[src/rtl/fp_pkg.sv]
// Shared FP32 field widths, special encodings and FSM state type for the dot-product accumulator.
package fp_pkg;

  localparam int EXP_W  = 8;
  localparam int FRAC_W = 23;
  localparam int MAN_W  = 24;
  localparam int BIAS   = 127;

  localparam logic [31:0] QNAN       = 32'hFFFF_FFFF;
  localparam logic [31:0] POS_INF    = 32'h7F80_0000;
  localparam logic [31:0] MAX_FINITE = 32'h7F7F_FFFF;

  typedef enum logic [2:0] {
    S_IDLE,
    S_LOAD,
    S_ALIGN,
    S_ADD,
    S_NORM
  } state_t;

  // Leading-zero count of a 27-bit working mantissa; 27 when all zero.
  function automatic logic [4:0] lzc27(input logic [26:0] v);
    logic [4:0] n;
    n = 5'd27;
    for (int i = 0; i < 27; i++) begin
      if (v[i]) n = 5'(26 - i);
    end
    return n;
  endfunction

endpackage

[src/rtl/fp_dot_accum_fifo.sv]
// Synchronous product FIFO with full/empty and simultaneous push/pop; a push while full is
// only taken when a pop frees a slot in the same cycle.
module fp_dot_accum_fifo #(
  parameter int DEPTH = 8,
  parameter int WIDTH = 35
) (
  input  logic             CLK,
  input  logic             NRST,
  input  logic             clr,
  input  logic             push,
  input  logic             pop,
  input  logic [WIDTH-1:0] wdata,
  output logic [WIDTH-1:0] rdata,
  output logic             full,
  output logic             empty
);

  localparam int AW = $clog2(DEPTH);

  logic [WIDTH-1:0] mem [DEPTH];
  logic [AW-1:0]    wr_ptr, rd_ptr;
  logic [AW:0]      count;
  logic             do_push, do_pop;

  assign full    = (count == (AW+1)'(DEPTH));
  assign empty   = (count == '0);
  assign do_pop  = pop && !empty;
  assign do_push = push && (!full || do_pop);
  assign rdata   = mem[rd_ptr];

  always_ff @(posedge CLK or negedge NRST) begin
    if (!NRST) begin
      wr_ptr <= '0;
      rd_ptr <= '0;
      count  <= '0;
    end else if (clr) begin
      wr_ptr <= '0;
      rd_ptr <= '0;
      count  <= '0;
    end else begin
      if (do_push) wr_ptr <= wr_ptr + AW'(1);
      if (do_pop)  rd_ptr <= rd_ptr + AW'(1);
      case ({do_push, do_pop})
        2'b10:   count <= count + (AW+1)'(1);
        2'b01:   count <= count - (AW+1)'(1);
        default: count <= count;
      endcase
    end
  end

  always_ff @(posedge CLK) begin
    if (do_push) mem[wr_ptr] <= wdata;
  end

endmodule

[src/rtl/fp_dot_accum.sv]
// FP32 dot-product accumulator: buffers multiplier products and sums them in a 4-cycle pipeline.
// Define FPACC_SATURATE_EN to saturate rounding overflow to max finite instead of INF.
//
// state | meaning
// IDLE  | waiting for START
// LOAD  | pop and unpack next product when FIFO non-empty
// ALIGN | order operands by magnitude, shift smaller with guard/round/sticky
// ADD   | add or subtract aligned mantissas
// NORM  | normalise, round to nearest even, update accumulator
module fp_dot_accum
  import fp_pkg::*;
#(
  parameter int FIFO_DEPTH = 8,
  parameter int LEN_W      = 8
) (
  input  logic             CLK,
  input  logic             NRST,
  input  logic             START,
  input  logic [LEN_W-1:0] VEC_LEN,
  input  logic             DI_VALID,
  input  logic [31:0]      DIN,
  input  logic             DIN_NAN,
  input  logic             DIN_INF,
  input  logic             DIN_OVF,
  output logic             BUSY,
  output logic             DO_VALID,
  output logic [31:0]      SUM,
  output logic             NaN,
  output logic             INF,
  output logic             overflow,
  output logic             FIFO_OVF
);

  state_t state, state_nxt;
  logic [LEN_W-1:0] len_q, cnt_q;
  logic start_acc, push_req, pop_req, fifo_clr, fifo_full, fifo_empty, last;
  logic [34:0] fifo_rdata;

  assign start_acc = START && (state == S_IDLE);
  assign push_req  = DI_VALID && ((state != S_IDLE) || start_acc);
  assign pop_req   = (state == S_LOAD) && !fifo_empty;
  assign fifo_clr  = (state == S_IDLE) && !START;
  assign last      = ((cnt_q + LEN_W'(1)) == len_q);
  assign BUSY      = (state != S_IDLE);

  fp_dot_accum_fifo #(.DEPTH(FIFO_DEPTH), .WIDTH(35)) u_fifo (
    .CLK   (CLK),
    .NRST  (NRST),
    .clr   (fifo_clr),
    .push  (push_req),
    .pop   (pop_req),
    .wdata ({DIN_OVF, DIN_INF, DIN_NAN, DIN}),
    .rdata (fifo_rdata),
    .full  (fifo_full),
    .empty (fifo_empty)
  );

  always_ff @(posedge CLK or negedge NRST) begin
    if (!NRST) state <= S_IDLE;
    else       state <= state_nxt;
  end

  always_comb begin
    state_nxt = state;
    case (state)
      S_IDLE:  if (START) state_nxt = (VEC_LEN == '0) ? S_IDLE : S_LOAD;
      S_LOAD:  if (!fifo_empty) state_nxt = S_ALIGN;
      S_ALIGN: state_nxt = S_ADD;
      S_ADD:   state_nxt = S_NORM;
      S_NORM:  state_nxt = last ? S_IDLE : S_LOAD;
      default: state_nxt = S_IDLE;
    endcase
  end

  // Unpacked product; exponent-0 inputs collapse to signed zero.
  logic        b_sign, b_nan, b_inf, b_ovf;
  logic [7:0]  b_exp, f_exp;
  logic [23:0] b_man;
  assign f_exp = fifo_rdata[30:23];

  always_ff @(posedge CLK or negedge NRST) begin
    if (!NRST) begin
      {b_sign, b_nan, b_inf, b_ovf} <= '0;
      b_exp <= '0;
      b_man <= '0;
    end else if (pop_req) begin
      b_sign <= fifo_rdata[31];
      b_nan  <= fifo_rdata[32] || (f_exp == 8'hFF && fifo_rdata[22:0] != '0);
      b_inf  <= fifo_rdata[33] || fifo_rdata[34] || (f_exp == 8'hFF && fifo_rdata[22:0] == '0);
      b_ovf  <= fifo_rdata[34];
      b_exp  <= f_exp;
      b_man  <= (f_exp == '0) ? '0 : {1'b1, fifo_rdata[22:0]};
    end
  end

  logic [31:0] acc;
  logic        acc_nan, acc_inf, acc_ovf;
  logic [7:0]  a_exp, big_e, sml_e, dexp, big_e_q;
  logic [23:0] a_man, big_m, sml_m, big_m_q;
  logic [50:0] ext;
  logic [26:0] sml_m27, sml_m27_q;
  logic        b_big, big_s_q, eff_sub_q;

  always_comb begin
    a_exp   = acc[30:23];
    a_man   = (a_exp == '0) ? '0 : {1'b1, acc[22:0]};
    b_big   = {b_exp, b_man} > {a_exp, a_man};
    big_e   = b_big ? b_exp : a_exp;
    sml_e   = b_big ? a_exp : b_exp;
    big_m   = b_big ? b_man : a_man;
    sml_m   = b_big ? a_man : b_man;
    dexp    = big_e - sml_e;
    ext     = {sml_m, 27'b0} >> dexp;
    sml_m27 = (dexp > 8'd25) ? {26'b0, |sml_m} : {ext[50:25], |ext[24:0]};
  end

  logic [27:0] sum_r;

  always_ff @(posedge CLK or negedge NRST) begin
    if (!NRST) begin
      big_s_q   <= 1'b0;
      eff_sub_q <= 1'b0;
      big_e_q   <= '0;
      big_m_q   <= '0;
      sml_m27_q <= '0;
      sum_r     <= '0;
    end else begin
      if (state == S_ALIGN) begin
        big_s_q   <= b_big ? b_sign : acc[31];
        eff_sub_q <= acc[31] ^ b_sign;
        big_e_q   <= big_e;
        big_m_q   <= big_m;
        sml_m27_q <= sml_m27;
      end
      if (state == S_ADD) begin
        sum_r <= eff_sub_q ? ({1'b0, big_m_q, 3'b000} - {1'b0, sml_m27_q})
                           : ({1'b0, big_m_q, 3'b000} + {1'b0, sml_m27_q});
      end
    end
  end

  logic [4:0]         lz;
  logic [26:0]        nm;
  logic signed [9:0]  ne, re;
  logic [24:0]        rm;
  logic [22:0]        frac;
  logic               rnd, fin_ovf;
  logic [31:0]        fin, acc_nxt;
  logic               nan_nxt, inf_nxt, ovf_nxt;

  always_comb begin
    lz = lzc27(sum_r[26:0]);
    if (sum_r[27]) begin
      nm = {sum_r[27:2], |sum_r[1:0]};
      ne = $signed({2'b0, big_e_q}) + 10'sd1;
    end else begin
      nm = sum_r[26:0] << lz;
      ne = $signed({2'b0, big_e_q}) - $signed({5'b0, lz});
    end
    rnd  = nm[2] & (nm[3] | (|nm[1:0]));
    rm   = {1'b0, nm[26:3]} + {24'b0, rnd};
    re   = rm[24] ? ne + 10'sd1 : ne;
    frac = rm[24] ? rm[23:1] : rm[22:0];
    fin_ovf = 1'b0;
    if (sum_r == '0 || re < 10'sd1) begin
      fin = '0;
    end else if (re > 10'sd254) begin
      fin     = {big_s_q, POS_INF[30:0]};
      fin_ovf = 1'b1;
    end else begin
      fin = {big_s_q, re[7:0], frac};
    end

    acc_nxt = fin;
    nan_nxt = acc_nan;
    inf_nxt = acc_inf;
    ovf_nxt = acc_ovf | b_ovf;
    if (acc_nan || b_nan || (acc_inf && b_inf && (acc[31] != b_sign))) begin
      acc_nxt = QNAN;
      nan_nxt = 1'b1;
      inf_nxt = 1'b0;
    end else if (acc_inf) begin
      acc_nxt = acc;
    end else if (b_inf) begin
      acc_nxt = {b_sign, POS_INF[30:0]};
      inf_nxt = 1'b1;
    end else if (fin_ovf) begin
      ovf_nxt = 1'b1;
`ifdef FPACC_SATURATE_EN
      acc_nxt = {big_s_q, MAX_FINITE[30:0]};
`else
      inf_nxt = 1'b1;
`endif
    end
  end

  always_ff @(posedge CLK or negedge NRST) begin
    if (!NRST) begin
      acc      <= '0;
      {acc_nan, acc_inf, acc_ovf} <= '0;
      len_q    <= '0;
      cnt_q    <= '0;
      DO_VALID <= 1'b0;
      SUM      <= '0;
      {NaN, INF, overflow} <= '0;
      FIFO_OVF <= 1'b0;
    end else begin
      DO_VALID <= 1'b0;
      if (start_acc) begin
        acc   <= '0;
        {acc_nan, acc_inf, acc_ovf} <= '0;
        len_q <= VEC_LEN;
        cnt_q <= '0;
      end else if (state == S_NORM) begin
        acc   <= acc_nxt;
        {acc_nan, acc_inf, acc_ovf} <= {nan_nxt, inf_nxt, ovf_nxt};
        cnt_q <= cnt_q + LEN_W'(1);
      end
      if (start_acc && VEC_LEN == '0) begin
        DO_VALID <= 1'b1;
        SUM      <= '0;
        {NaN, INF, overflow} <= '0;
      end else if (state == S_NORM && last) begin
        DO_VALID <= 1'b1;
        SUM      <= acc_nxt;
        {NaN, INF, overflow} <= {nan_nxt, inf_nxt, ovf_nxt};
      end
      if (start_acc)                                  FIFO_OVF <= 1'b0;
      else if (push_req && fifo_full && !pop_req)     FIFO_OVF <= 1'b1;
    end
  end

endmodule
[config.mk]
export PLATFORM = asap7
export DESIGN_NAME = fp_dot_accum
export DESIGN_NICKNAME = d
export VERILOG_FILES = /design/src/rtl/fp_pkg.sv /design/src/rtl/fp_dot_accum_fifo.sv /design/src/rtl/fp_dot_accum.sv
export SDC_FILE = /design/constraint.sdc
export NUM_CORES = 1
export LEC_CHECK = 0
export BUFFER_PORTS_ARGS = -buffer_cell BUFx2_ASAP7_75t_R
export CAP_MARGIN = 20
export CORE_MARGIN = 1.5
export CORE_UTILIZATION = 53
export CORNER = TC
export CTS_CLUSTER_SIZE = 40
export DETAILED_ROUTE_END_ITERATION = 10
export GPL_TIMING_DRIVEN = 0
export MAX_ROUTING_LAYER = M5
export PLACE_DENSITY_LB_ADDON = 0.2
export REMOVE_ABC_BUFFERS = 1
export SYNTH_ARGS = -nofsm -noshare
export SYNTH_HDL_FRONTEND = slang
export SYNTH_SLANG_ARGS = --single-unit
export TNS_END_PERCENT = 10
[constraint.sdc]
# times in ps, capacitances in fF
create_clock -name CLK -period 1150 [get_ports CLK]
set_clock_uncertainty 5 [all_clocks]
set_input_delay 230 -clock CLK [delete_from_list [all_inputs] [get_ports CLK]]
set_output_delay 230 -clock CLK [all_outputs]
set_load 5 [all_outputs]
[asap7_excerpts/config.mk]
# Some lines of asap7/config.mk
# A value set with ?= is a default, which the design's own settings replace.
export DONT_USE_CELLS          = *x1p*_ASAP7* *xp*_ASAP7*
export DONT_USE_CELLS          += SDF* ICG*
export PLACE_DENSITY ?= 0.60
export MIN_ROUTING_LAYER       ?= M2
export MIN_CLK_ROUTING_LAYER   ?= M4
export MAX_ROUTING_LAYER       ?= M7
[asap7_excerpts/tech.lef]
# Some lines of asap7/lef/asap7_tech_1x_201209.lef
LAYER M2
  TYPE ROUTING ;
  DIRECTION HORIZONTAL ;
  WIDTH 0.018 ;
  PITCH 0.045 0.036 ;
END M2
LAYER M3
  TYPE ROUTING ;
  DIRECTION VERTICAL ;
  PITCH 0.036 ;
  WIDTH 0.018 ;
END M3
LAYER M4
  TYPE ROUTING ;
  DIRECTION HORIZONTAL ;
  PITCH 0.048 ;
  WIDTH 0.024 ;
END M4
LAYER M5
  TYPE ROUTING ;
  DIRECTION VERTICAL ;
  PITCH 0.048 ;
  WIDTH 0.024 ;
END M5
LAYER M6
  TYPE ROUTING ;
  DIRECTION HORIZONTAL ;
  PITCH 0.064 ;
  WIDTH 0.032 ;
END M6
LAYER M7
  TYPE ROUTING ;
  DIRECTION VERTICAL ;
  PITCH 0.064 ;
  WIDTH 0.032 ;
  TYPE ROUTING ;
  DIRECTION VERTICAL ;
END M7
# Some lines of asap7/lef/asap7sc7p5t_28_R_1x_220121a.lef
SITE asap7sc7p5t
  CLASS CORE ;
  SIZE 0.054 BY 0.270 ;
END asap7sc7p5t
[asap7_excerpts/setRC.tcl]
# Some lines of asap7/setRC.tcl
# Resistance in kohm and capacitance in fF, per um of wire. Final timing uses extracted values instead.
set_layer_rc -layer M2 -resistance 4.62311E-02 -capacitance 1.84542E-01
set_layer_rc -layer M3 -resistance 3.63251E-02 -capacitance 1.53955E-01
set_layer_rc -layer M4 -resistance 2.03083E-02 -capacitance 1.89434E-01
set_layer_rc -layer M5 -resistance 1.93005E-02 -capacitance 1.71593E-01
set_layer_rc -layer M6 -resistance 1.18619E-02 -capacitance 1.76146E-01
set_layer_rc -layer M7 -resistance 1.25311E-02 -capacitance 1.47030E-01
set_wire_rc -signal -resistance 3.23151E-02 -capacitance 1.73323E-01
set_wire_rc -clock -resistance 5.13971E-02 -capacitance 1.44549E-01
[asap7_excerpts/cells.lib]
/* An excerpt, not the whole library; the values are those that the flow read. Cells: for some kinds
   of gate, the type with the most instances after synthesis of run 1. It also covers part of the
   worst setup path after synthesis of run 1. Some of that path's arcs have their delay table, with
   only the index points near the path's slews and loads. Of an arc's conditions, only those that
   set its delay on the path are kept. All files have the units and conditions of the first.
   Everything else is left out. */
/* asap7/lib/NLDM/asap7sc7p5t_AO_RVT_TT_nldm_211120.lib.gz */
library (asap7sc7p5t_AO_RVT_TT_nldm_211120) {
  delay_model : table_lookup;
  capacitive_load_unit (1,ff);
  leakage_power_unit : "1pW";
  time_unit : "1ps";
  voltage_unit : "1V";
  nom_temperature : 25;
  nom_voltage : 0.7;
  operating_conditions (PVT_0P7V_25C) {
    process : 1;
    temperature : 25;
    voltage : 0.7;
  }
  cell (AO21x1_ASAP7_75t_R) {
    area : 0.08748;
    leakage_power () {
      value : 121.333;
    }
    pin (Y) {
      direction : output;
      function : "(A1 * A2) + (B)";
    }
    pin (A1) {
      direction : input;
      capacitance : 0.556025;
    }
    pin (A2) {
      direction : input;
      capacitance : 0.57002;
    }
    pin (B) {
      direction : input;
      capacitance : 0.570737;
    }
  }
}
/* asap7/lib/NLDM/asap7sc7p5t_INVBUF_RVT_TT_nldm_220122.lib.gz */
library (asap7sc7p5t_INVBUF_RVT_TT_nldm_211120) {
  lu_table_template (delay_template_7x7_x1) {
    variable_1 : input_net_transition;
    variable_2 : total_output_net_capacitance;
  }
  cell (BUFx2_ASAP7_75t_R) {
    area : 0.0729;
    pin (Y) {
      direction : output;
      function : "A";
      timing () {
        related_pin : "A";
        timing_sense : positive_unate;
        timing_type : combinational;
        cell_rise (delay_template_7x7_x1) {
          index_1 ("20, 40, 80");
          index_2 ("2.88, 5.76");
          values ( \
            "25.515, 31.5351", \
            "31.04, 37.1229", \
            "38.488, 44.615" \
          );
        }
      }
    }
    pin (A) {
      direction : input;
      capacitance : 0.534279;
    }
  }
  cell (INVx1_ASAP7_75t_R) {
    area : 0.04374;
    leakage_power () {
      value : 51.1588;
    }
    pin (Y) {
      direction : output;
      function : "!A";
    }
    pin (A) {
      direction : input;
      capacitance : 0.619928;
    }
  }
}
/* asap7/lib/NLDM/asap7sc7p5t_OA_RVT_TT_nldm_211120.lib.gz */
library (asap7sc7p5t_OA_RVT_TT_nldm_211120) {
  lu_table_template (delay_template_7x7_x1) {
    variable_1 : input_net_transition;
    variable_2 : total_output_net_capacitance;
  }
  cell (OA21x2_ASAP7_75t_R) {
    area : 0.10206;
    pin (Y) {
      direction : output;
      function : "(A1 * B) + (A2 * B)";
      timing () {
        related_pin : "A2";
        timing_sense : positive_unate;
        timing_type : combinational;
        cell_rise (delay_template_7x7_x1) {
          index_1 ("5, 10");
          index_2 ("1.44, 2.88");
          values ( \
            "20.4887, 24.1613", \
            "21.9589, 25.6327" \
          );
        }
      }
    }
    pin (A1) {
      direction : input;
      capacitance : 0.554684;
    }
    pin (A2) {
      direction : input;
      capacitance : 0.584891;
    }
    pin (B) {
      direction : input;
      capacitance : 0.572654;
    }
  }
}
/* asap7/lib/NLDM/asap7sc7p5t_SIMPLE_RVT_TT_nldm_211120.lib.gz */
library (asap7sc7p5t_SIMPLE_RVT_TT_nldm_211120) {
  lu_table_template (delay_template_7x7_x1) {
    variable_1 : input_net_transition;
    variable_2 : total_output_net_capacitance;
  }
  cell (AND4x1_ASAP7_75t_R) {
    area : 0.10206;
    pin (Y) {
      direction : output;
      function : "(A * B * C * D)";
      timing () {
        related_pin : "C";
        timing_sense : positive_unate;
        timing_type : combinational;
        cell_rise (delay_template_7x7_x1) {
          index_1 ("10, 20, 40");
          index_2 ("0.72, 1.44");
          values ( \
            "30.149, 34.2981", \
            "31.9729, 36.1195", \
            "35.315, 39.5005" \
          );
        }
      }
    }
    pin (A) {
      direction : input;
      capacitance : 0.59462;
    }
    pin (B) {
      direction : input;
      capacitance : 0.552521;
    }
    pin (C) {
      direction : input;
      capacitance : 0.549304;
    }
    pin (D) {
      direction : input;
      capacitance : 0.567779;
    }
  }
  cell (MAJx2_ASAP7_75t_R) {
    area : 0.13122;
    pin (Y) {
      direction : output;
      function : "(A * B) + (A * C) + (B * C)";
      timing () {
        related_pin : "C";
        timing_sense : positive_unate;
        timing_type : combinational;
        when : "(!A * B)";
        cell_fall (delay_template_7x7_x1) {
          index_1 ("10, 20");
          index_2 ("1.44, 2.88, 5.76");
          values ( \
            "28.7274, 32.2831, 38.1369", \
            "31.6061, 35.1627, 41.0159" \
          );
        }
      }
    }
    pin (A) {
      direction : input;
      capacitance : 0.597618;
    }
    pin (B) {
      direction : input;
      capacitance : 1.12771;
    }
    pin (C) {
      direction : input;
      capacitance : 0.95901;
    }
  }
  cell (NAND2x2_ASAP7_75t_R) {
    area : 0.1458;
    pin (Y) {
      direction : output;
      function : "(!A) + (!B)";
      timing () {
        related_pin : "A";
        timing_sense : negative_unate;
        timing_type : combinational;
        cell_fall (delay_template_7x7_x1) {
          index_1 ("20, 40, 80, 160");
          index_2 ("1.44, 2.88");
          values ( \
            "10.524, 13.0343", \
            "13.0704, 16.1821", \
            "16.0607, 20.2998", \
            "18.7953, 24.8894" \
          );
        }
      }
    }
    pin (A) {
      direction : input;
      capacitance : 1.92205;
    }
    pin (B) {
      direction : input;
      capacitance : 2.03952;
    }
  }
  cell (NOR2x1_ASAP7_75t_R) {
    area : 0.08748;
    leakage_power () {
      value : 82.0628;
    }
    pin (Y) {
      direction : output;
      function : "(!A * !B)";
    }
    pin (A) {
      direction : input;
      capacitance : 1.00136;
    }
    pin (B) {
      direction : input;
      capacitance : 1.01718;
    }
  }
}
== Yosys cells after proc, flatten, opt, wreduce, memory -nomap -nowiden ==
Memories as Yosys holds them, arrays and structs flattened.
Index checks and enable logic that the tools add are counted.

* Bits in writable memories: 280
* Input bits: 47
* Word-level logic and storage cells: 200
* Register bits after elaboration: 226
* Memories kept: 1

{| class="wikitable"
|+ Memories
! memory !! depth !! width !! rd ports !! clocked after Yosys merged registers in !! write ports !! RTL line !! text
|-
| u_fifo.mem || 8 || 35 || 1 || 0 || 1 || fp_dot_accum_fifo.sv:20 || <nowiki>logic [WIDTH-1:0] mem [DEPTH];</nowiki>
|}

* Add/subtract/negate cells: 12
* Bitwise operators: 4
* Muxes and demuxes: 91
* Shifts and indexed selects: 2
* Order comparisons: 4
* Eq/ne operators: 12
* Reductions and logical operators: 46

{| class="wikitable"
|+ Operator list
! cell !! count
|-
| two-way mux 32 bit || 8
|-
| two-way mux 5 bit || 22
|-
| two-way mux 24 bit || 4
|-
| two-way mux 27 bit || 2
|-
| right shift 51 x 8 -> 51 bit || 1
|-
| two-way mux 1 bit || 33
|-
| > comparator 32 bit || 1
|-
| two-way mux 8 bit || 4
|-
| two-way mux 31 bit || 1
|-
| adder 27 x 27 -> 28 bit || 1
|-
| logical NOT 28 bit || 1
|-
| two-way mux 28 bit || 1
|-
| subtractor 27 x 27 -> 28 bit || 1
|-
| left shift 27 x 5 -> 27 bit || 1
|-
| adder 24 x 1 -> 25 bit || 1
|-
| OR reduction 25 bit || 1
|-
| logical NOT 8 bit || 3
|-
| OR reduction 24 bit || 1
|-
| logical NOT 23 bit || 1
|-
| two-way mux 23 bit || 1
|-
| nonzero test 23 bit || 1
|-
| two-way mux 10 bit || 2
|-
| two-way mux 3 bit || 6
|-
| case mux 3 bit (5 select lines) || 1
|-
| other kinds (36) || 72
|}

== Depth between registers and ports, before layout ==
Gate-level depths: netlist of run 1.

* Word-level depth: 43
* Mapped depth: 23
* Depth with buffers taken out: 21

== Cells and area by module ==
A second synthesis of run 1 with hierarchy kept.

* Cells, all modules: 4,121
* Area, all modules: 516.438 um^2

{| class="wikitable"
|+ Modules (own cells, without submodules)
! module !! instances !! cells an instance !! seq. area each (um^2) !! area an instance (um^2)
|-
| fp_dot_accum || 1 || 2,489 || 81.881 || 313.033
|-
| fp_dot_accum_fifo || 1 || 1,632 || 85.439 || 203.406
|}

== Least setup slack after synthesis of run 1 ==
No wires, ideal clock.

* Path type: reg2reg
* From: register sum_r[2]
* To: register acc[8]
* Setup slack: 347.0 ps
* Required time: 1,126.2 ps
* Setup time: 18.8 ps
* Clock period less this slack: 803.0 ps
* Cell stages (with the launch flop): 24
* Arrival: 779.2 ps
* Path through: DFFASRHQNx1 -> AND2x2 -> OA211x2 -> OA211x2 -> OA211x2 -> OAI21x1 -> NAND2x2 -> BUFx6f -> INVx1 -> FAx1 -> MAJx2 -> MAJx2 -> XNOR2x2 -> OA21x2 -> XNOR2x2 -> OR2x2 -> NOR3x1 -> AND3x1 -> AO21x1 -> AO22x1 -> OA21x2 -> BUFx2 -> AND4x1 -> OA21x2

* Word-level cells in the longest chain between the ends: 40
* Elaborated cells on any way between the ends: 47

{| class="wikitable"
|+ RTL lines
! element !! RTL line !! text
|-
| start, declared || fp_dot_accum.sv:117 || <nowiki>logic [27:0] sum_r;</nowiki>
|-
| start signal, assigned || fp_dot_accum.sv:136 || <nowiki>sum_r <= eff_sub_q ? ({1'b0, big_m_q, 3'b000} - {1'b0, sml_m27_q})</nowiki>
|-
| two-way mux 2 bit || fp_pkg.sv:26 || <nowiki>if (v[i]) n = 5'(26 - i);</nowiki>
|-
| two-way mux 4 bit (2 in series) || fp_pkg.sv:26 ||
|-
| two-way mux 5 bit (22 in series) || fp_pkg.sv:26 ||
|-
| left shift 27 x 5 -> 27 bit || fp_dot_accum.sv:157 || <nowiki>nm = sum_r[26:0] << lz;</nowiki>
|-
| two-way mux 27 bit || fp_dot_accum.sv:153 || <nowiki>if (sum_r[27]) begin</nowiki>
|-
| OR reduction 2 bit || fp_dot_accum.sv:160 || <nowiki>rnd = nm[2] & (nm[3] | (|nm[1:0]));</nowiki>
|-
| bitwise OR 1 bit || fp_dot_accum.sv:160 ||
|-
| AND 1 bit || fp_dot_accum.sv:160 ||
|-
| [... 2 more ...] || - ||
|-
| > comparator 10 x 9 -> 1 bit or < comparator 10 x 2 -> 1 bit (tied branches) || fp_dot_accum.sv:167, fp_dot_accum.sv:165 ||
|-
| two-way mux 31 bit or logical OR 1 bit (tied branches) || fp_dot_accum.sv:167, fp_dot_accum.sv:165 ||
|-
| two-way mux 32 bit (*) || fp_dot_accum.sv:165 || <nowiki>if (sum_r == '0 || re < 10'sd1) begin</nowiki>
|-
| two-way mux 32 bit (*) || fp_dot_accum.sv:184 || <nowiki>end else if (b_inf) begin</nowiki>
|-
| two-way mux 32 bit (*) || fp_dot_accum.sv:182 || <nowiki>end else if (acc_inf) begin</nowiki>
|-
| two-way mux 32 bit (*) || fp_dot_accum.sv:178 || <nowiki>if (acc_nan || b_nan || (acc_inf && b_inf && (acc[31] != b_sign))) begin</nowiki>
|-
| two-way mux 32 bit (*) || fp_dot_accum.sv:214 || <nowiki>end else if (state == S_NORM) begin</nowiki>
|-
| two-way mux 32 bit (*) || fp_dot_accum.sv:209 || <nowiki>if (start_acc) begin</nowiki>
|-
| end signal, assigned || fp_dot_accum.sv:215 || <nowiki>acc <= acc_nxt;</nowiki>
|-
| end, declared || fp_dot_accum.sv:96 || <nowiki>logic [31:0] acc;</nowiki>
|}

Every way passes the cells marked *; elsewhere a longest branch is shown, timed or not. The select of a mux whose other input is x is not followed.
A chain may end at the register's enable or synchronous reset.

== Worst setup path after layout of run 1 ==
* From: register sum_r[11]
* To: register acc[1]

* Word-level cells in the longest chain between the ends: 31
* Elaborated cells on any way between the ends: 38

{| class="wikitable"
|+ RTL lines
! element !! RTL line !! text
|-
| two-way mux 5 bit (16 in series) || fp_pkg.sv:26 ||
|-
| left shift 27 x 5 -> 27 bit || fp_dot_accum.sv:157 ||
|-
| two-way mux 27 bit || fp_dot_accum.sv:153 ||
|-
| OR reduction 2 bit || fp_dot_accum.sv:160 ||
|-
| bitwise OR 1 bit || fp_dot_accum.sv:160 ||
|-
| AND 1 bit || fp_dot_accum.sv:160 ||
|-
| adder 24 x 1 -> 25 bit || fp_dot_accum.sv:161 || <nowiki>rm = {1'b0, nm[26:3]} + {24'b0, rnd};</nowiki>
|-
| two-way mux 10 bit || fp_dot_accum.sv:162 || <nowiki>re = rm[24] ? ne + 10'sd1 : ne;</nowiki>
|-
| > comparator 10 x 9 -> 1 bit or < comparator 10 x 2 -> 1 bit (tied branches) || fp_dot_accum.sv:167, fp_dot_accum.sv:165 ||
|-
| two-way mux 31 bit or logical OR 1 bit (tied branches) || fp_dot_accum.sv:167, fp_dot_accum.sv:165 ||
|-
| two-way mux 32 bit (*) || fp_dot_accum.sv:165 ||
|-
| two-way mux 32 bit (*) || fp_dot_accum.sv:184 ||
|-
| two-way mux 32 bit (*) || fp_dot_accum.sv:182 ||
|-
| two-way mux 32 bit (*) || fp_dot_accum.sv:178 ||
|-
| two-way mux 32 bit (*) || fp_dot_accum.sv:214 ||
|-
| two-way mux 32 bit (*) || fp_dot_accum.sv:209 ||
|}

Marks and branches as above.

== The excerpt's cells in the synthesized netlist of run 1 ==
{| class="wikitable"
|+ Cells by type
! library cell !! count !! area of all instances (um^2)
|-
| AO21x1 || 555 || 48.551
|-
| NOR2x1 || 351 || 30.705
|-
| INVx1 || 317 || 13.866
|-
| BUFx2 || 310 || 22.599
|-
| OA21x2 || 184 || 18.779
|-
| AND4x1 || 46 || 4.695
|-
| MAJx2 || 44 || 5.774
|-
| NAND2x2 || 1 || 0.146
|-
| other types (39) || 2,162 || 355.475
|-
| total || 3,970 || 500.590
|}

== Slew, load and delay along the worst setup path after synthesis of run 1 ==
No wires, ideal clock.

* Path type: reg2reg
* Clock arrival at the launching flip-flop: 0.0 ps

{| class="wikitable"
|+ Arc by arc
! library cell !! arc !! edges !! slew at the input (ps) !! load capacitance (fF) !! arc delay (ps) !! arrival at the output (ps)
|-
| DFFASRHQNx1 || CLK -> QN || rise -> fall || 0.0 || 4.41 || 72.6 || 72.6
|-
| AND2x2 || B -> Y || fall -> fall || 47.9 || 1.06 || 31.8 || 104.4
|-
| OA211x2 || A1 -> Y || fall -> fall || 10.0 || 0.52 || 30.4 || 134.8
|-
| OA211x2 || A2 -> Y || fall -> fall || 12.4 || 0.52 || 31.1 || 165.8
|-
| OA211x2 || A2 -> Y || fall -> fall || 12.4 || 1.54 || 33.9 || 199.7
|-
| OAI21x1 || A2 -> Y || fall -> rise || 16.2 || 4.67 || 28.8 || 228.5
|-
| NAND2x2 || A -> Y || rise -> fall || 48.5 || 2.60 || 16.4 || 244.9
|-
| BUFx6f || A -> Y || fall -> fall || 19.8 || 8.07 || 24.9 || 269.8
|-
| INVx1 || A -> Y || fall -> rise || 14.0 || 6.63 || 33.7 || 303.4
|-
| FAx1 || B -> CON || rise -> fall || 60.2 || 2.62 || 44.0 || 347.4
|-
| MAJx2 || B -> Y || fall -> fall || 53.1 || 0.96 || 41.3 || 388.6
|-
| MAJx2 || C -> Y || fall -> fall || 11.4 || 0.84 || 27.6 || 416.3
|-
| XNOR2x2 || B -> Y || fall -> rise || 10.7 || 0.58 || 28.0 || 444.3
|-
| OA21x2 || A2 -> Y || rise -> rise || 9.7 || 0.94 || 20.6 || 464.9
|-
| XNOR2x2 || B -> Y || rise -> fall || 10.5 || 4.57 || 42.9 || 507.7
|-
| OR2x2 || A -> Y || fall -> fall || 22.5 || 2.25 || 29.8 || 537.5
|-
| NOR3x1 || C -> Y || fall -> rise || 14.0 || 1.17 || 16.3 || 553.8
|-
| AND3x1 || C -> Y || rise -> rise || 25.5 || 3.14 || 38.1 || 591.9
|-
| AO21x1 || A2 -> Y || rise -> rise || 33.7 || 1.36 || 26.9 || 618.9
|-
| AO22x1 || A1 -> Y || rise -> rise || 17.3 || 3.11 || 35.1 || 654.0
|-
| OA21x2 || A1 -> Y || rise -> rise || 32.5 || 3.71 || 34.8 || 688.8
|-
| BUFx2 || A -> Y || rise -> rise || 22.3 || 5.50 || 31.6 || 720.4
|-
| AND4x1 || C -> Y || rise -> rise || 27.9 || 1.12 || 35.6 || 756.0
|-
| OA21x2 || A1 -> Y || rise -> rise || 18.6 || 0.56 || 23.2 || 779.2
|}

* Arrival: 779.2 ps
* Required time: 1,126.2 ps
* Setup slack: 347.0 ps

==> results.md, run 1 <==
- Slew HR: 2.575%
- TritonCTS buffer count: 29
- Area grow syn2layout: 6.099%
- Postcts setup bufs: 0
- Root Buffer: BUFx8
- Yosys Warn Count: 1
- Initial Utilization: 53.49%
- Synth Register Bits: 506
- Dpl cell area: 518.3 µm²
- Cell total after placement: 4326
- Hold_buf cts: 0
- Filler-free cell count of the finished design: 4383
- Max clock buf depth: 3
- Share of cells above drive strength 1: 27.10%
- Compound-Gate Fraction of Synth Area: 32.26%
- WHS: 51.94 ps
- Post-synth ARST share: 44.66%
- Pin count of the biggest net entering global routing: 63
- Largest family of logic cells by synthesized area: compound AO/OA/AOI/OAI gates
- ANT cells: 0
- First drt pass iteration count: 4
- PortBufs: 84
- Most frequent cells in the layout: AO21x1 (555), NOR2x1 (351), INVx1 (315)
- Syn_area_per_cell: 0.1261 µm²
- Clock latency on the worst-skew pair: 112 ps
- DRT Wirelength: 11520 µm
- Crit share post-route: 97.05%
- Critical Path Source Type: flop
- Netlist cell types: 47
- Final setup viols: 0
- H-tree depth: 1
- Setup repair after global routing missed its margin: false
- Grt ovf: 0
- Initial drt markers: 1112
- Die width: 33.73 µm
- Register area share after synthesis: 33.42%
- Fmax: 0.8960 GHz
- Final min period: 1116 ps
- Worst slew pin tran: 311.8 ps
- Post-route ant nets: 0
- Simple-gate share of the synthesized area: 22.20%
- Routability cong.: 0.6763
- CP endpoint kind: flop
- Final setup TNS: 0 ps
- CP Data Required Time: 1231 ps
- Hpwl dp: 8526 µm
- First-pass GRT wire length: 17420 µm
- Critical path class: reg -> reg
- GRT Util Overall: 15.12%
- Post-synthesis instance total: 3970
- Final nets: 4130
- CTS tree: built
- Arrival time worst endpoint: 1197 ps
- Post-synthesis adder-cell area fraction: 1.357%
- Final hold vios: 0
- Remaining DRCs: 0
- Post-synthesis xor/xnor area fraction: 3.207%
- Commonest non-fill, non-tap cell in the layout: AO21x1
- CP Max Fanout: 28
- Chip Height: 33.73 µm
- Die footprint: 1138 µm²
- Status: finished clean
- Core area: 935.8 µm²
- Max cap viols: 0
- Num ports: 85
- Post_cts resized: 0
- Max-slew violations: 0
- Ys flop type: DFFHQNx1
- Worst min path class: reg -> reg
- Vias: 36.54k
- Vias in the first global route: 31.20k
- Final Instance Area: 531.1 µm²
- Fillers: 5033
- CTS Sinks: 506
- Synthesized area: 500.6 µm²
- # rows: 113
- Clock Pin Slew Worst Setup and Hold Paths: 17 ps
- Routed wire per std cell: 2.629 µm
- Via density: 8.338
-- synthesized netlist by cell type (2+ instances only) --
cell	instances	area, µm²
AO22x1	23	3.018
OA222x2	4	0.6998
XOR2x2	37	5.934
OA21x2	184	18.78
AOI211x1	34	5.949
OAI21x1	77	8.981
AO32x1	30	3.499
OA31x2	14	3.062
NAND3x1	6	0.9623
OA22x2	13	1.895
AOI22x1	7	1.021
AO221x1	43	6.269
AO31x2	10	2.333
AND4x1	46	4.695
BUFx3	8	0.6998
AND3x1	120	10.50
AO221x2	2	0.3208
OA211x2	253	29.51
OR3x1	151	13.21
NOR3x1	8	1.283
DFFHQNx1	280	81.65
BUFx2	310	22.60
OAI22x1	75	10.94
XNOR2x2	62	9.944
OA33x2	2	0.2916
OR5x1	6	0.6998
FAx1	5	1.021
AND5x1	20	2.333
DFFASRHQNx1	226	85.67
NOR2x1	351	30.71
AO21x1	555	48.55
OR2x2	89	7.786
MAJx2	44	5.774
NAND2x1	273	23.88
AO211x2	23	5.365
AOI21x1	80	9.331
AO222x2	4	0.6998
AND2x2	138	12.07
OR4x1	28	2.858
INVx1	317	13.87
AOI221x1	3	0.6124
BUFx6f	4	0.5832
-- cell families (layout without fill, tap and decap cells) --
kind of cell             after synthesis  count (layout)
XOR/XNOR                             100             100
adder cells (fa/ha/maj)               49              49
AND/OR/NAND/NOR                     1237            1237
buffers and inverters                639             544
other                                  1             226
AO/OA/AOI/OAI                       1438            1438
flip-flops                           506             506
-- flip-flops by register name, summed over array words and instances, names as in the netlist, 24 cells and up --
name / count
u_fifo.mem: 280
b_man: 24
sml_m27_q: 27
SUM: 32
acc: 32
sum_r: 28
big_m_q: 24
-- final timing paths --
path,from,endpoint,slack [ps],depth (start not counted)
worst max-delay path,sum_r[11]$_DFFE_PN0P_,acc[1]$_DFFE_PN0P_,34,17
worst min-delay path,overflow$_DFFE_PN0P_,overflow$_DFFE_PN0P_,52,1
worst min register to register,overflow$_DFFE_PN0P_,overflow$_DFFE_PN0P_,52,1
min in group asynchronous,NRST,len_q[0]$_DFFE_PN0P_,110,1
max in group asynchronous,NRST,b_man[8]$_DFFE_PN0P_,867,2
worst max register to register,sum_r[11]$_DFFE_PN0P_,acc[1]$_DFFE_PN0P_,34,17
-- critical path: stages, from the launching register on --
cell and delay (ps):
DFFASRHQNx1 102, AND5x1 53, OA21x2 20, OA211x2 32
OAI21x1 96, INVx1 150, OR3x1 60, AO211x2 32
OA21x2 27, AO32x1 36, OR4x1 35, OR5x1 83
OR3x1 75, OR4x1 56, XNOR2x1 20, OA31x2 81
AND5x1 68, OA21x2 31
-- through the flow --
step | util [%] | worst slack, ps
after floorplan | - | -409.1
after global placement | 53.53 | -831.2
after detailed placement | 55.38 | 75.03
after CTS | 56.68 | 62.14
after global routing | 56.76 | 22.27
final | 56.76 | 33.91
-- routing by layer --
layer,vias to the layer above,wire length (µm),GRT usage [%]
M2,20450,4412,28.14
M5,0,210,1.449
M6,0,0,-
M1,13900,-,-
M4,150,1054,1.796
M3,2044,5846,24.81
M7,-,0,-
-- layout make-up --
cell class / count / area, µm² / area share [%]
Multi-Input combinational cell: 2824 / 295.5 / 55.63
Sequential cell: 506 / 167.3 / 31.50
Timing Repair Buffer: 174 / 24.16 / 4.549
Inverter: 317 / 13.89 / 2.616
Clock buffer: 42 / 10.29 / 1.938
Tie cell: 226 / 9.885 / 1.861
Tap cell: 283 / 8.252 / 1.554
Clock inverter: 11 / 1.837 / 0.3459
Power of run 1 is not shown: default switching activity piles up to over one toggle a cycle in this logic, so the estimate is an artifact.
==> run 2: changes to the inputs <==
Settings changed: ABC_AREA set to 1.
==> run 2 against run 1 <==
Effect of this change:
- sequential share of layout area shrank 0.82 points
- flip-flop and latch count is the same
- maximum frequency grew 0.26%
- design area grew 2.7%
- worst hold slack lost 0.17 ps
- register-to-register slack gained 3 ps
- die area grew 1.2%
- first-iteration DRC count shrank 31%
- synthesized cell count grew 4.0%
- critical endpoint is now sml_m27_q[0]$_DFFE_PN0P_
==> results.md, run 2 <==
- H-tree depth: 1
- Setup repair after global routing missed its margin: false
- Slew HR: 4.775%
- Synth area leaders: DFFASRHQNx1 (17%), DFFHQNx1 (16%), AO21x1 (14%)
- Dpl cell area: 531.0 µm²
- CTS Sinks: 506
- CP max stage delay: 124 ps
- Yosys Warn Count: 1
- Num ports: 85
- Worst min path class: reg -> reg
- ANT cells: 0
- Hpwl dp: 8480 µm
- Worst path top cell family by delay: simple AND/OR/NAND/NOR gates
- Final nets: 4351
- Cell taking the most area after synthesis: DFFASRHQNx1
- Max FFs per register: 280
- Die width: 33.94 µm
- First-pass GRT wire length: 17120 µm
- Pin count of the biggest net entering global routing: 94
- GRT Util Overall: 14.75%
- Worst slew pin tran: 304.7 ps
- Synth Register Bits: 506
- Syn_area_per_cell: 0.1229 µm²
- CTS tree: built
- Share of the synthesized area in the top cell type: 16.88%
- Share of cells above drive strength 1: 13.65%
- Grt ovf: 0
- CP Data Required Time: 1225 ps
- Final setup viols: 0
- Remaining DRCs: 0
- Clock latency on the worst-skew pair: 107 ps
- Final min period: 1113 ps
- Routed wire per std cell: 2.413 µm
- Area grow syn2layout: 7.476%
- Fmax: 0.8983 GHz
- Arrival time worst endpoint: 1188 ps
- First drt pass iteration count: 4
- Max cap viols: 0
- Commonest cells post-synth: AO21x1 (823), NOR2x1 (654), INVx1 (360)
- Crit path cell chain: AND4x1 > NAND2x2 > NAND2x1 > XOR2x2 > NAND2x1 > NOR2x2 > NAND3x2 > NOR3x1 > AOI21x1 > BUFx6f > NAND2x1 > AOI21x1 > AOI21x1 > XOR2x2 > INVx2 > NOR3x1 > OAI21x1 > OAI21x1 > NAND2x1 > NOR2x1 > AOI21x1 > NOR3x1 > OAI21x1
- Chip Height: 33.94 µm
- DRT Wirelength: 11120 µm
- Final Instance Area: 545.4 µm²
- Root Buffer: BUFx8
- Largest reg by FF count: u_fifo.mem
- Post-synth ARST share: 44.66%
- Critical path class: reg -> reg
- CP endpoint kind: flop
- Top flop regs: u_fifo.mem: 280 flops, SUM: 32 flops, acc: 32 flops
- PortBufs: 84
- Initial Utilization: 53.38%
- Post-synthesis instance total: 4130
- Final hold vios: 0
- Routability cong.: 0.6545
- Critical-path top delay cell: INVx2
- Die footprint: 1152 µm²
- Post-route ant nets: 0
- Vias in the first global route: 31.29k
- CP Buf/Inv Count: 2
- Clock Pin Slew Worst Setup and Hold Paths: 18 ps
- Register area share after synthesis: 32.97%
- Core area: 950.7 µm²
- Status: finished clean
- Initial drt markers: 768
- Critical Path Source Type: flop
- Vias: 35.55k
- Final setup TNS: 0 ps
- Fillers: 5184
- Synthesized area: 507.5 µm²
- Max clock buf depth: 3
- Most frequent cells in the layout: AO21x1 (823), NOR2x1 (654), INVx1 (349)
- # rows: 114
- Commonest non-fill, non-tap cell in the layout: AO21x1
- Via density: 7.716
- Crit share post-route: 96.80%
- Postcts setup bufs: 0
- CP Max Fanout: 31
- Netlist cell types: 51
- TritonCTS buffer count: 29
- Most frequent cell after synthesis: AO21x1
- Max-slew violations: 0
- Ys flop type: DFFHQNx1
[run 2: cell count changes after synthesis, sizes merged, moves of 81 or more]
cell | before | now
OR3 | 151 | 15
OA21 | 184 | 37
AOI21 | 80 | 289
AO21 | 555 | 823
OAI21 | 77 | 302
OA211 | 253 | 5
OR2 | 89 | 8
NOR2 | 351 | 661
[run 2: what timing repair did]
action,in CTS,in global routing
gates resized for setup,2,2
setup endpoints to repair,1,46
hold buffers,0,0
[run 2: path summary, 6_finish.rpt]
kind / start / endpoint / slack [ps] / depth (start not counted)
min: big_s_q$_DFFE_PN0P_ / big_s_q$_DFFE_PN0P_ / 52 / 1
max reg2reg: acc[28]$_DFFE_PN0P_ / sml_m27_q[0]$_DFFE_PN0P_ / 37 / 23
min in group asynchronous: NRST / cnt_q[5]$_DFFE_PN0P_ / 120 / 1
min reg2reg: big_s_q$_DFFE_PN0P_ / big_s_q$_DFFE_PN0P_ / 52 / 1
max in group asynchronous: NRST / big_m_q[11]$_DFFE_PN0P_ / 815 / 2
max: acc[28]$_DFFE_PN0P_ / sml_m27_q[0]$_DFFE_PN0P_ / 37 / 23
[run 2: worst reg2reg max path: stages, from the launching register on]
cell and delay, ps:
DFFASRHQNx1 93, AND4x1 112, NAND2x2 83, NAND2x1 63, XOR2x2 38, NAND2x1 18
NOR2x2 21, NAND3x2 25, NOR3x1 20, AOI21x1 71, BUFx6f 46, NAND2x1 20
AOI21x1 19, AOI21x1 20, XOR2x2 82, INVx2 159, NOR3x1 58, OAI21x1 23
OAI21x1 23, NAND2x1 25, NOR2x1 15, AOI21x1 17, NOR3x1 18, OAI21x1 14
[run 2: routing by layer]
layer	track usage, %	vias up	routed length, µm
M1	-	13840	-
M2	27.74	20000	4413
M3	24.00	1594	5622
M4	1.630	125	893
M5	1.414	0	191
M6	-	0	0
M7	-	-	0
[run 2: logic make-up after synthesis]
family / share of synthesized area [%]
flip-flops: 32.97
XOR/XNOR: 3.830
adder cells (fa/ha/maj): 0.4856
other: 0.008619
buffers and inverters: 7.614
AND/OR/NAND/NOR: 22.91
AO/OA/AOI/OAI: 32.18
[run 2: cell type report]
cell class              count  area (µm²)  share of cell area [%]
repair buffers            188       27.69                   5.077
well taps                 286       8.340                   1.529
multi-input cells        2983       301.5                   55.28
inverters                 365       16.34                   2.997
clock buffers              43       11.90                   2.181
tie cells                 226       9.885                   1.812
flip-flops and latches    506       167.3                   30.68
clock inverters            11       2.406                  0.4411
[run 2: per-stage QoR]
stage / instances / hold WS (ps) / setup slack (ps) / util, %
6_report: 4608 / 51.77 / 36.77 / 57.37
4_1_cts: 4608 / 51.71 / 46.15 / 57.36
3_3_place_gp: 4450 / 51.18 / -703.9 / 53.56
5_1_grt: 4608 / 53.80 / 4.586 / 57.37
3_5_place_dp: 4554 / 52.24 / -14.70 / 55.85
2_1_floorplan: 4080 / 49.75 / -126.9 / -
Power of run 2 is left out for the same reason.
==> run 3: changes to the inputs <==
Settings changed: CORE_ASPECT_RATIO set to 1.4, CORE_MARGIN 1.5 to unset.
==> run 3 against run 2 <==
Effect of this change:
- via count decreased by 0.29%
- register-to-register slack improved by 13 ps
- die area decreased by 5.7%
- flip-flop and latch count unchanged
- highest routed layer unchanged
- count of clock-buffer cells in the layout decreased by 5
==> results.md, run 3 (synthesized netlist as in run 2, its figures left out) <==
- Post-route ant nets: 0
- First drt pass iteration count: 4
- Chip Height: 38.61 µm
- Max-slew violations: 0
- DRT Wirelength: 11190 µm
- Worst Hold Launch: big_s_q$_DFFE_PN0P_
- Vias: 35.45k
- Clock latency on the worst-skew pair: 105 ps
- Root Buffer: BUFx8
- Hold depth: 1
- Crit share post-route: 95.66%
- Pin count of the biggest net entering global routing: 76
- Hold Path End: big_s_q$_DFFE_PN0P_
- CP endpoint kind: flop
- Hold_buf cts: 0
- Vias in the first global route: 31.97k
- Gr busiest metal: M3
- Critical path class: reg -> reg
- Final min period: 1100 ps
- Fmax: 0.9090 GHz
- TritonCTS buffer count: 27
- Max cap viols: 0
- Final setup TNS: 0 ps
- Worst slew pin tran: 304.0 ps
- M2 usage: 26.58%
- Final setup viols: 0
- PortBufs: 84
- FF-to-FF End: acc[20]$_DFFE_PN0P_
- Core area: 950.7 µm²
- Share of cells above drive strength 1: 13.61%
- # rows: 135
- Clock Pin Slew Worst Setup and Hold Paths: 18 ps
- Commonest non-fill, non-tap cell in the layout: AO21x1
- First-pass GRT wire length: 17190 µm
- Most frequent cells in the layout: AO21x1 (823), NOR2x1 (654), INVx1 (350)
- Final nets: 4353
- GRT Util Overall: 15.84%
- Initial drt markers: 707
- Die width: 28.15 µm
- Die footprint: 1087 µm²
- Final hold vios: 0
- CP Max Fanout: 26
- Status: finished clean
- Post-layout util: 57.34%
- Register-to-Register Setup Slack: 50 ps
- WHS: 50.57 ps
- Arrival time worst endpoint: 1182 ps
- Hpwl dp: 8578 µm
- Num ports: 85
- ANT cells: 0
- Routability cong.: 0.6845
- M4 Resource Use GR: 1.535%
- Slew HR: 4.992%
- Initial Utilization: 53.38%
- Grt ovf: 0
- H-tree depth: 1
- CTS Sinks: 506
- Critical R2R Launch: sum_r[12]$_DFFE_PN0P_
- Routed wire per std cell: 2.402 µm
- GRT M3 Usage: 28.37%
- Worst r2r path cells: 22
- Critical Path Source Type: flop
- CP Data Required Time: 1232 ps
- Worst min path class: reg -> reg
- Setup repair after global routing missed its margin: false
- Via density: 7.611
- CTS tree: built
- Largest reg by FF count: u_fifo.mem
- Remaining DRCs: 0
- Top flop regs: u_fifo.mem: 280 flops, SUM: 32 flops, acc: 32 flops
- Max clock buf depth: 3
- Area grow syn2layout: 7.418%
- Max FFs per register: 280
## run 3: cell type report
class | count | area (µm²)
clock buffers | 38 | 10.54
multi-input cells | 2983 | 301.5
flip-flops and latches | 506 | 167.3
tie cells | 226 | 9.885
clock inverters | 10 | 1.341
inverters | 365 | 16.36
fillers | 5299 | 405.6
well taps | 338 | 9.856
repair buffers | 192 | 28.27
## run 3: worst max-delay path by stage
stage | start | endpoint | slack (ps) | depth (start not counted)
final | sum_r[12]$_DFFE_PN0P_ | acc[20]$_DFFE_PN0P_ | 50 | 22
after floorplan | u_fifo.rd_ptr[1]$_DFFE_PN0P_ | b_man[0]$_DFFE_PN0P_ | -127 | 11
after CTS | sum_r[11]$_DFFE_PN0P_ | SUM[0]$_DFFE_PN0P_ | 34 | 31
after global routing | sum_r[12]$_DFFE_PN0P_ | acc[20]$_DFFE_PN0P_ | 17 | 21
after global placement | u_fifo.rd_ptr[1]$_DFFE_PN0P_ | b_man[11]$_DFFE_PN0P_ | -691 | 11
after detailed placement | acc[28]$_DFFE_PN0P_ | sml_m27_q[0]$_DFFE_PN0P_ | -29 | 25
## run 3: timing repair
action / in CTS / in global routing
setup buffers: 0 / 0
resized for setup: 2 / 4
setup endpoints to repair: 2 / 43
## run 3: through the flow
step / instance area [µm²] / cells / setup WS (ps)
after floorplan: 494.8 / 4080 / -126.9
after global placement: 510.8 / 4502 / -691.4
after detailed placement: 532.7 / 4608 / -28.71
after CTS: 544.7 / 4656 / 34.13
after global routing: 545.1 / 4658 / 16.80
final: 545.1 / 4658 / 49.90
## run 3: worst max-delay path, cell delays in order, from the launching register on
cell         delay [ps]
DFFASRHQNx1         102
INVx1                51
OR3x1                41
INVx1                10
AND4x1               49
AO21x1              133
INVx1               160
AOI21x1              52
NOR2x1               24
OAI21x1              29
NAND2x1              16
NOR2x1               19
NAND2x2              23
NOR3x2               47
NAND2x1              19
NAND2x1              30
NAND2x1              15
NOR2x1               13
NAND2x1              10
OAI21x1              50
NOR2x2               77
AOI21x1              49
OAI21x1              16
## run 3: metal layers
metal / wire length [µm] / share of wire (%)
M2: 4029 / 36
M3: 6169 / 55
M4: 739 / 6.6
M5: 248 / 2.2
M6: 0 / 0
M7: 0 / 0
Power of run 3 is left out for the same reason.
